### src/rtl/mag_comp_serial.sv
// mag_comp_serial: bit-serial MSB-first unsigned magnitude comparator with start/busy/done handshake.
// Define CMP_EARLY_EXIT_EN to finish on the first differing bit instead of after all WIDTH bits.
module mag_comp_serial #(
  parameter int WIDTH = 8
) (
  input  logic             clk,
  input  logic             rst_n,
  input  logic             start,
  input  logic [WIDTH-1:0] a,
  input  logic [WIDTH-1:0] b,
  output logic             busy,
  output logic             done,
  output logic             L,
  output logic             E,
  output logic             M
);
  localparam int CW = $clog2(WIDTH) + 1;
  typedef enum logic [1:0] {IDLE, CMP, DONE} state_t;
  state_t state, state_nx;
  logic [WIDTH-1:0] sa, sb;
  logic [CW-1:0] cnt;
  logic lt, gt, nlt, ngt, last, fin, load;
  assign nlt  = lt | (~gt & ~sa[WIDTH-1] & sb[WIDTH-1]);
  assign ngt  = gt | (~lt & sa[WIDTH-1] & ~sb[WIDTH-1]);
  assign last = cnt == CW'(WIDTH - 1);
`ifdef CMP_EARLY_EXIT_EN
  assign fin  = last | nlt | ngt;
`else
  assign fin  = last;
`endif
  assign load = start & (state != CMP);
  assign busy = state == CMP;
  assign done = state == DONE;
  always_comb begin
    state_nx = IDLE;
    state_nx = load ? CMP : (state == CMP) ? (fin ? DONE : CMP) : IDLE;
  end
  always_ff @(posedge clk or negedge rst_n) begin
    if (!rst_n) begin
      state <= IDLE;
      sa    <= '0;
      sb    <= '0;
      cnt   <= '0;
      lt    <= 1'b0;
      gt    <= 1'b0;
      L     <= 1'b0;
      E     <= 1'b0;
      M     <= 1'b0;
    end else begin
      state <= state_nx;
      if (load) begin
        sa  <= a;
        sb  <= b;
        cnt <= '0;
        lt  <= 1'b0;
        gt  <= 1'b0;
        L   <= 1'b0;
        E   <= 1'b0;
        M   <= 1'b0;
      end else if (state == CMP) begin
        sa  <= sa << 1;
        sb  <= sb << 1;
        cnt <= cnt + 1'b1;
        lt  <= nlt;
        gt  <= ngt;
        if (fin) begin
          L <= nlt;
          M <= ngt;
          E <= ~(nlt | ngt);
        end
      end
    end
  end
endmodule

### config.mk
export PLATFORM = ihp-sg13g2
export DESIGN_NAME = mag_comp_serial
export DESIGN_NICKNAME = d
export VERILOG_FILES = /design/src/rtl/mag_comp_serial.sv
export SDC_FILE = /design/constraint.sdc
export NUM_CORES = 1
export LEC_CHECK = 0
export BUFFER_PORTS_ARGS = -buffer_cell sg13g2_buf_4
export CAP_MARGIN = 20
export CORE_MARGIN = 17
export CORE_UTILIZATION = 49
export DETAILED_ROUTE_END_ITERATION = 16
export MAX_ROUTING_LAYER = Metal4
export PLACE_DENSITY = 0.76
export SLEW_MARGIN = 40
export SYNTH_ARGS = -nofsm -noshare
export SYNTH_HDL_FRONTEND = slang
export SYNTH_SLANG_ARGS = --single-unit
### constraint.sdc
create_clock -name clk -period 0.8 [get_ports clk]
set_input_delay 0.12 -clock clk [delete_from_list [all_inputs] [get_ports clk]]
set_output_delay 0.12 -clock clk [all_outputs]
set_load 0.02 [all_outputs]
# Word-level counts from Yosys, hierarchy flattened
# Index checks and enable logic that the tools add are counted.
totals:
  reg_bits: 27
  in_bits: 19
  out_inout_bits: 5
  word_cells: 52
classes:
  n_addsub: 1
  n_eq_ne: 4
  mux: 22
  bitwise_logic: 13
  n_reduce_logical: 3
ops:
  columns: ["cell", "count"]
  rows:
  - ["8-bit two-way mux", 4]
  - ["1-bit two-way mux", 13]
  - ["4-bit two-way mux", 2]
  - ["2-bit two-way mux", 3]
  - ["1-bit bitwise AND", 5]
  - ["1-bit inverter", 5]
  - ["4-bit by 1-bit adder with 4-bit output (second input constant)", 1]
  - ["4-bit by 3-bit == test with 1-bit output (second input constant)", 1]
  - ["2-bit nonzero test", 2]
  - ["1-bit bitwise OR", 3]
  - ["2-bit by 1-bit == test with 1-bit output (second input constant)", 1]
  - ["2-bit == test (second input constant)", 1]
  - ["2-bit by 1-bit inequality test with 1-bit output (second input constant)", 1]
  - ["2-bit AND reduction", 1]

# Longest topological paths before layout
# Gate-level depths: netlist of run 1.
depth:
  depth_word: 9
  mapped_depth: 6
  depth_no_buf: 5

# Worst setup path after synthesis of run 1
# OpenSTA, ideal clock, no wires.
synth_timing:
  kind: "register to register"
  startpoint: "register state[1]"
  endpoint: "register E"
  setup_ns: 0.130
  arrival_ns: 0.660
  required_time_ns: 0.670
  slack_ns: 0.009
  path_stages_with_launch: 6
  n_path_buf: 1
  period_less_slack_ns: 0.791
  path_cell_list: "dfrbpq_1 > nand2b_1 > buf_4 > nor3_2 > nand2b_1 > a22oi_1"
synth_via:
  elab_chain_cells: 4
  elab_cells_between_ends: 7
  cone_classes: "2 x eq/ne; 1 x mux; 1 x bitwise; 3 x reduce/logical"
synth_lines:
  columns: ["element", "line", "text"]
  rows:
  - ["start, declared", "19", "state_t state, state_nx;"]
  - ["start signal, assigned", "50", "state <= state_nx;"]
  - ["2-bit by 1-bit inequality test with 1-bit output", "31", "assign load = start & (state != CMP);"]
  - ["1-bit bitwise AND", "31", null]
  - ["2-bit nonzero test (no source line)", null, null]
  - ["2-bit AND reduction (no source line)", null, null]
  - ["end signal, assigned", "69", "E <= ~(nlt | ngt);"]
  - ["end, declared", "14", "output logic E,"]
# Several ways; a longest one is shown, not always the timed one.
# A chain may end at the register's enable or synchronous reset.

# Final worst setup path of run 1
layout_timing:
  startpoint: "register state[1]"
  endpoint: "output port busy"
layout_via:
  elab_chain_cells: 1
layout_lines:
  columns: ["element", "line", "text"]
  rows:
  - ["2-bit by 1-bit == test with 1-bit output", "32", "assign busy = state == CMP;"]
  - ["end, declared", "11", "output logic busy,"]
# Every way passes these cells.

==> results.sh, run 1 <==
export IMPL_outcome="finished, violations left"
export IMPL_drt_wl_total_um=4250
export IMPL_max_freq_mhz=1147
export IMPL_first_iter_violations=67
export IMPL_path_common_cell="buf_8"
export IMPL_drive_above_1_share_pct=30.48
export IMPL_synth_area_top_cells="dfrbpq_1 58%, a21oi_1 7.6%, o21ai_1 7.2%"
export IMPL_power_leakage_nw=107.0
export IMPL_nWellTaps=0
export IMPL_grt_pass1_wl_um=6638
export IMPL_combPwrFrac_pct=41.5
export IMPL_grt_start_max_net_pins=9
export IMPL_hold_path_class="in2reg"
export IMPL_final_nets=207
export IMPL_cts_sinks=27
export IMPL_cts_hold_buf=0
export IMPL_reg2regPathDepth=6
export IMPL_p_int_mw=3.964
export IMPL_ant_nets=0
export IMPL_grt_overflow_total=0
export IMPL_grt_pass1_vias=1089
export IMPL_grt_util_all_layers_pct=8.177
export IMPL_cts_buffers=5
export IMPL_layout_min_cycle_time_ps=871.8
export IMPL_ir_drop_mv=16.23
export IMPL_switching_share_pct=25.79
export IMPL_num_fill_cells=185
export IMPL_ys_seq_area_share_pct=58.23
export IMPL_cts_max_level=2
export IMPL_die_y_um=102.1
export IMPL_critPathArrivalTime_ps=750
export IMPL_crit_type="reg2out"
export IMPL_cts_tree="built"
export IMPL_post_route_period_util_pct=109.0
export IMPL_drv_cap=0
export IMPL_dr_pass1_iters=4
export IMPL_pwr_share_clk_pct=7.2
export IMPL_drc=0
export IMPL_cp_end_kind="output pin"
export IMPL_place_gp_congestion=0.6108
export IMPL_rr_endpoint="E$_DFFE_PN0P_"
export IMPL_synthFlopType="dfrbpq_1"
export IMPL_tns_ps=-491.8
export IMPL_path_max_fanout=4
export IMPL_dp_slack_ps=-37.92
export IMPL_core_sq_um=4349
export IMPL_drv_fanout=0
export IMPL_rows=17
export IMPL_wire_per_inst_um=22.73
export IMPL_setup_viol=13
export IMPL_seq_power_share_pct=51.3
export IMPL_layout_setup_ws_ps=-71.83
export IMPL_dpl_hpwl_um=3093
export IMPL_port_buffer_count=23
export IMPL_via_per_inst=5.877
export IMPL_cp_slowest_cell="dfrbpq_1"
export IMPL_worstMarginPinSlew_ps=215.7
export IMPL_synth_top_area_share_pct=58.23
export IMPL_synth_area_sq_um=2272
export IMPL_antenna_found_initial=0
export IMPL_fin_worst_skew_ps=2.315
export IMPL_whs_endpoint="sa[0]$_DFFE_PN0P_"
export IMPL_ios=24
export IMPL_failed_checks="setup timing"
export IMPL_cts_clk_slew_worst_paths_ps=70
export IMPL_yosysUniqueCellTypes=20
export IMPL_total_power_mw=5.342
export IMPL_required_ps=680
export IMPL_hold_slack_ps=79.16
export IMPL_yosysWarningCount=1
export IMPL_yosysMostFrequentCell="dfrbpq_1"
export IMPL_slowest_delay_ps=190
export IMPL_synth_top_area_cell="dfrbpq_1"
export IMPL_synth_seq_cells=27
export IMPL_min_from="a[0]"
export IMPL_synthCells=134
export IMPL_relSlewSlack_pct=91.40
export IMPL_start_util_pct=52.23
export IMPL_startpoint_type="flip-flop"
export IMPL_clockBufferDepth=2
export IMPL_antenna_cells=0
export IMPL_syn_to_final_growth_pct=35.46
export IMPL_crit_chain="nand2b_1 > inv_2 > buf_8 > buf_8"
export IMPL_die_w_um=102.1
export IMPL_hold_violations=0
export IMPL_vias=1099
export IMPL_synthTopCellsByCount="27 x dfrbpq_1, 20 x nand2_1, 19 x a21oi_1"
export IMPL_cp_num_buf_inv=3
export IMPL_p_per_area_nw_per_um2=1736
export IMPL_rrSetupSlack_ps=-70
export IMPL_timing_rr_start="state[1]$_DFF_PN0_"
export IMPL_syn_avg_cell_area_sq_um=16.95
export IMPL_drv_slew=0
export IMPL_cts_root_buffer="buf_2"
export IMPL_p_switching_mw=1.378
export IMPL_critical_path_top_delay_family="buffers and inverters"
export IMPL_syn_nets=153
export IMPL_min_path_cells=3
export IMPL_die_area_sq_um=10420
export IMPL_rsz0062_at_grt="true"
export IMPL_clkLatencyLatePin_ps=210
## metal layers
metal,wire (um),vias up,track usage (%)
Metal1,-,579,-
Metal2,2428,494,17.18
Metal3,1684,26,7.571
Metal4,136,0,0
Metal5,0,-,-
## power by group through the flow
stage / Combinational, mW / Clock, mW / Sequential, mW
after floorplan: 0.851 / 0 / 2.75
after global placement: 1.47 / 0 / 2.74
final: 2.22 / 0.386 / 2.74
after global routing: 2.39 / 0.454 / 2.77
after CTS: 1.75 / 0.400 / 2.72
after detailed placement: 1.54 / 0 / 2.76
## worst reg2reg max path, delay by kind of cell (launching register included)
family / cells / stage delay [ps]
compound gates: 1 / 80
buf+inv: 2 / 220
flops: 1 / 190
simple gates: 3 / 250
## cell usage in the layout, fill, tap and decap left out, drive strengths merged
master / synthesis / final
nand2: 20 / 20
nand2b: 7 / 7
buf: 8 / 60
a21o: 1 / 1
nor3: 3 / 3
a21oi: 19 / 19
nor2b: 14 / 14
o21ai: 18 / 18
inv: 2 / 3
a221oi: 2 / 2
nor2: 8 / 8
xor2: 2 / 2
and2: 1 / 1
dfrbpq: 27 / 27
nand3: 1 / 1
a22oi: 1 / 1
## timing repair
item | in CTS | in global routing
pin swaps | 1 | 7
resized for setup | 6 | 22
setup endpoints to repair | 17 | 25
setup buffers | 8 | 1
## kinds of logic (layout without fill, tap and decap cells)
family | Yosys count | after routing | synth area share [%]
buf+inv | 10 | 63 | 3.754
simple gates | 54 | 54 | 19.65
flops | 27 | 27 | 58.23
compound gates | 41 | 41 | 17.09
xor+xnor | 2 | 2 | 1.278
## state kept, by name, indices dropped and copies added, names as in the netlist
signal / cells
cnt: 4
L: 1
gt: 1
state: 2
M: 1
sb: 8
sa: 8
lt: 1
E: 1
## final cells by class
type                            instances  area, sq um  area share [%]
Multi-Input combinational cell         97        918.1           29.83
Timing Repair Buffer                   55        772.9           25.12
Clock buffer                            5        45.36           1.474
Clock inverter                          1        5.443          0.1769
Sequential cell                        27         1323           42.98
Inverter                                2        12.70          0.4127
## worst max-delay path by stage
stage                                  start                 end  slack (ps)  cells after the start
after floorplan           state[1]$_DFF_PN0_       E$_DFFE_PN0P_           9                      5
after global placement    state[1]$_DFF_PN0_  cnt[3]$_DFFE_PN0P_           4                      4
after detailed placement  state[1]$_DFF_PN0_  cnt[2]$_DFFE_PN0P_         -40                      5
after CTS                 state[1]$_DFF_PN0_                busy         -40                      4
after global routing      state[1]$_DFF_PN0_                busy        -140                      4
final                     state[1]$_DFF_PN0_                busy         -70                      4
## stage by stage
stage	util (%)	cell area (sq um)	instances
2_1_floorplan	-	2272	134
5_1_grt	70.76	3077	187
3_3_place_gp	63.95	2781	174
3_5_place_dp	63.95	2781	174
4_1_cts	67.00	2914	186
6_report	70.76	3077	187
No activity file was read; power rests on OpenSTA's default activity.
==> run 2, diff against run 1 <==
Settings changed: REMOVE_ABC_BUFFERS set to 1, SKIP_LAST_GASP set to 1.
==> results.sh, run 2 (synthesis gave the netlist of run 1 again) <==
export IMPL_vias=1034
export IMPL_max_freq_mhz=1086
export IMPL_layout_commonest_cell="dfrbpq_1"
export IMPL_ir_drop_mv=21.05
export IMPL_dp_slack_ps=-96.39
export IMPL_place_gp_congestion=0.6068
export IMPL_drc=0
export IMPL_die_area_sq_um=10420
export IMPL_rsz0062_at_grt="true"
export IMPL_port_buffer_count=23
export IMPL_fin_worst_skew_ps=7.548
export IMPL_dpl_hpwl_um=3054
export IMPL_path_max_fanout=4
export IMPL_drv_cap=0
export IMPL_hold_violations=0
export IMPL_nWellTaps=0
export IMPL_grt_overflow_total=0
export IMPL_tns_ps=-596.4
export IMPL_rows=17
export IMPL_startpoint="state[1]$_DFF_PN0_"
export IMPL_dr_pass1_iters=4
export IMPL_via_per_inst=5.713
export IMPL_syn_to_final_growth_pct=28.67
export IMPL_failed_checks="setup timing"
export IMPL_layout_min_cycle_time_ps=920.4
export IMPL_grt_start_max_net_pins=9
export IMPL_ant_nets=0
export IMPL_final_nets=201
export IMPL_antenna_cells=0
export IMPL_min_from="a[0]"
export IMPL_core_sq_um=4349
export IMPL_startpoint_type="flip-flop"
export IMPL_layout_setup_ws_ps=-120.4
export IMPL_cp_end_kind="flip-flop"
export IMPL_relSlewSlack_pct=92.82
export IMPL_drv_fanout=0
export IMPL_clockBufferDepth=2
export IMPL_cts_hold_buf=0
export IMPL_drv_slew=0
export IMPL_cts_max_level=2
export IMPL_post_route_period_util_pct=115.0
export IMPL_antenna_found_initial=0
export IMPL_p_per_area_nw_per_um2=1680
export IMPL_hold_path_class="in2reg"
export IMPL_grt_util_all_layers_pct=7.983
export IMPL_worstMarginPinSlew_ps=180.1
export IMPL_die_w_um=102.1
export IMPL_die_y_um=102.1
export IMPL_cts_sinks=27
export IMPL_cts_tree="built"
export IMPL_cts_root_buffer="buf_2"
export IMPL_timing_rr_start="state[1]$_DFF_PN0_"
export IMPL_outcome="finished, violations left"
export IMPL_start_util_pct=52.23
export IMPL_crit_type="reg2reg"
export IMPL_cts_clk_slew_worst_paths_ps=80
export IMPL_setup_viol=11
export IMPL_layout_common_cells="27 x dfrbpq_1, 22 x buf_4, 19 x a21oi_1, 19 x nand2_1, 18 x o21ai_1"
export IMPL_drt_wl_total_um=3984
export IMPL_first_iter_violations=58
export IMPL_clkLatencyLatePin_ps=210
export IMPL_critPathArrivalTime_ps=990
export IMPL_largestRegisters="sa: 8 flops, sb: 8 flops, cnt: 4 flops"
export IMPL_cts_buffers=5
export IMPL_power_leakage_nw=110.3
export IMPL_wire_per_inst_um=22.01
export IMPL_grt_pass1_wl_um=6674
export IMPL_drive_above_1_share_pct=25.97
export IMPL_ios=24
export IMPL_required_ps=870
export IMPL_grt_pass1_vias=1117
export IMPL_hold_slack_ps=71.04
[run 2: cell types whose count changed in the layout (fill, tap and decap cells not counted)]
cell	change
nand2b_2	+1
nand2b_1	-1
buf_1	-6
buf_16	-2
nand2_2	-9
a21oi_2	-2
nand2_1	+9
buf_2	+2
a21oi_1	+2
[run 2: final timing paths]
kind / to / slack [ps] / cells after the start
max reg2reg: L$_DFFE_PN0P_ / -120 / 6
min in group asynchronous: sa[1]$_DFFE_PN0P_ / 120 / 1
max: L$_DFFE_PN0P_ / -120 / 6
min reg2reg: sa[6]$_DFFE_PN0P_ / 290 / 2
max in group asynchronous: sb[0]$_DFFE_PN0P_ / 460 / 2
min: sa[0]$_DFFE_PN0P_ / 70 / 3
[run 2: final cells by class]
type,instances,area [sq um]
inverter,2,12.70
timing repair buffer,49,656.8
clock inverter,1,5.443
multi-input combinational,97,880.0
sequential,27,1323
clock buffer,5,45.36
fill,215,1426
[run 2: worst max-delay path, cell delays in order (launching register included)]
cell      delay, ps
dfrbpq_1        190
nand2b_2        110
buf_2            90
nor3_2          140
buf_2           130
nor2_1           40
a221oi_1         70
[run 2: layer usage]
metal / track usage (%) / routed length (um) / vias up
Metal2: 15.50 / 2284 / 454
Metal3: 8.325 / 1624 / 14
Metal1: - / - / 566
Metal4: 0 / 75 / 0
Metal5: - / 0 / -
[run 2: where the power goes]
group,total [mW],internal [mW],switching (mW)
Combinational,1.80,0.992,0.806
Sequential,2.71,2.54,0.176
Clock,0.399,0.130,0.269
[run 2: per-stage QoR]
step           utilization, %  area, sq um  cells  power (mW)
2_1_floorplan               -         2199    126       3.495
3_3_place_gp            63.79         2774    170       4.208
3_5_place_dp            63.79         2774    170       4.311
4_1_cts                 66.83         2907    180       4.908
5_1_grt                 67.21         2923    181       5.181
6_report                67.21         2923    181       4.911
[run 2: what timing repair did]
| action | CTS | global route |
|---|---|---|
| gates resized for setup | 10 | 2 |
| setup buffers | 5 | 1 |
| pin swaps | 1 | 6 |
| hold endpoints to repair | 0 | 0 |
| setup endpoints to repair | 20 | 19 |
==> run 3, diff against run 2 <==
Settings changed: BUFFER_PORTS_ARGS -buffer_cell sg13g2_buf_4 to unset, CORE_UTILIZATION 49 to 54, DONT_BUFFER_PORTS set to 1.
==> results.sh, run 3 (synthesis gave the netlist of run 1 again) <==
export IMPL_outcome="finished, violations left"
export IMPL_cp_end_kind="flip-flop"
export IMPL_cts_root_buffer="buf_2"
export IMPL_startpoint="state[1]$_DFF_PN0_"
export IMPL_grt_util_all_layers_pct=8.143
export IMPL_cts_tree="built"
export IMPL_clockBufferDepth=2
export IMPL_crit_end="cnt[3]$_DFFE_PN0P_"
export IMPL_hold_slack_ps=-0.7196
export IMPL_die_w_um=98.86
export IMPL_final_cells=160
export IMPL_via_per_inst=6.100
export IMPL_ir_drop_mv=22.36
export IMPL_port_buffer_count=0
export IMPL_hold_violations=2
export IMPL_fin_worst_skew_ps=15.02
export IMPL_ant_nets=0
export IMPL_relSlewSlack_pct=90.99
export IMPL_layout_common_cells="27 x dfrbpq_1, 19 x a21oi_1, 18 x o21ai_1, 15 x nand2_1, 14 x nor2b_1"
export IMPL_place_gp_congestion=0.5987
export IMPL_p_per_area_nw_per_um2=1955
export IMPL_layout_min_cycle_time_ps=918.0
export IMPL_rrSetupSlack_ps=-120
export IMPL_critPathArrivalTime_ps=1020
export IMPL_layout_setup_ws_ps=-118.0
export IMPL_timing_rr_start="state[1]$_DFF_PN0_"
export IMPL_startpoint_type="flip-flop"
export IMPL_failed_checks="hold timing, setup timing"
export IMPL_worstMarginPinSlew_ps=226.0
export IMPL_dpl_hpwl_um=2436
export IMPL_core_sq_um=3890
export IMPL_cts_max_level=2
export IMPL_place_inst=140
export IMPL_crit_type="reg2reg"
export IMPL_layout_commonest_cell="dfrbpq_1"
export IMPL_setup_viol=21
export IMPL_syn_to_final_growth_pct=26.04
export IMPL_rr_endpoint="cnt[3]$_DFFE_PN0P_"
export IMPL_final_nets=180
export IMPL_die_y_um=98.86
export IMPL_drt_wl_total_um=3718
export IMPL_nWellTaps=0
export IMPL_reg2regPathDepth=5
export IMPL_final_util_pct=73.60
export IMPL_ios=24
export IMPL_post_route_period_util_pct=114.7
export IMPL_grt_overflow_total=0
export IMPL_cts_sinks=27
export IMPL_power_leakage_nw=87.32
export IMPL_cts_clk_slew_worst_paths_ps=80
export IMPL_largestRegisters="sa: 8 flops, sb: 8 flops, cnt: 4 flops"
export IMPL_die_area_sq_um=9773
export IMPL_max_freq_mhz=1089
export IMPL_wire_per_inst_um=23.24
export IMPL_cts_buffers=5
export IMPL_drive_above_1_share_pct=18.13
export IMPL_grt_pass1_vias=1000
export IMPL_first_iter_violations=44
export IMPL_drv_fanout=0
export IMPL_tns_ps=-1334
export IMPL_hold_path_class="in2async"
export IMPL_rsz0062_at_grt="true"
export IMPL_drc=0
export IMPL_dr_pass1_iters=4
export IMPL_drv_slew=0
export IMPL_rows=16
export IMPL_grt_pass1_wl_um=6019
export IMPL_grt_start_max_net_pins=39
export IMPL_drv_cap=0
export IMPL_antenna_cells=0
export IMPL_start_util_pct=58.40
export IMPL_antenna_found_initial=0
export IMPL_path_max_fanout=7
export IMPL_vias=976
export IMPL_required_ps=900
export IMPL_clkLatencyLatePin_ps=210
-- run 3: cell count changes in the layout (fill, tap and decap cells not counted) --
cell / delta
buf_1: -4
dlygate4sd3_1: +4
nor2_2: -1
buf_8: -1
nand2_2: +4
buf_2: -4
nand2_1: -4
buf_4: -22
buf_16: +6
nor2_1: +1
-- run 3: final cells by class --
cell class | count | area (sq um)
clock buffer | 5 | 45.36
timing repair buffer | 28 | 586.1
clock inverter | 1 | 5.443
sequential | 27 | 1323
fill | 167 | 1027
multi-input combinational | 97 | 890.9
inverter | 2 | 12.70
-- run 3: stage by stage --
step	setup WS, ps	power, mW	cell area [sq um]
after CTS	-82.73	4.918	2607
after detailed placement	-42.32	4.172	2390
after global routing	-161.9	5.879	2863
after global placement	6.814	4.099	2390
final	-118.0	5.597	2863
after floorplan	-273.6	3.495	2199
-- run 3: per-layer routing --
layer	track usage, %	wire, um	vias up
Metal5	-	0	-
Metal1	-	-	527
Metal4	0.2556	80	0
Metal3	8.509	1522	22
Metal2	15.54	2116	427
-- run 3: critical path: stages, from the launching register on --
cell and delay, ps:
dfrbpq_1 190, nand2b_2 120, buf_2 100, nor3_2 200, buf_2 150, nand2b_1 70
-- run 3: where the power goes --
group | internal [mW] | total (mW) | switching [mW]
Sequential | 2.54 | 2.76 | 0.215
Clock | 0.130 | 0.396 | 0.267
Combinational | 1.59 | 2.44 | 0.857
Total | 4.26 | 5.60 | 1.34
-- run 3: repair_timing --
item	CTS	global route
hold endpoints to repair	2	29
resized for setup	9	19
hold buffers	2	2
setup endpoints to repair	18	27
pin swaps	1	5
setup buffers	6	4
-- run 3: how the worst min path moves through the flow --
stage / start / to / slack, ps / cells after the start
2_1_floorplan: start / E$_DFFE_PN0P_ / 200 / 1
3_3_place_gp: start / E$_DFFE_PN0P_ / 220 / 1
3_5_place_dp: start / E$_DFFE_PN0P_ / 220 / 1
4_1_cts: rst_n / sb[0]$_DFFE_PN0P_ / 2 / 0
5_1_grt: rst_n / sb[0]$_DFFE_PN0P_ / -30 / 0
6_report: rst_n / sb[2]$_DFFE_PN0P_ / -0.7 / 0
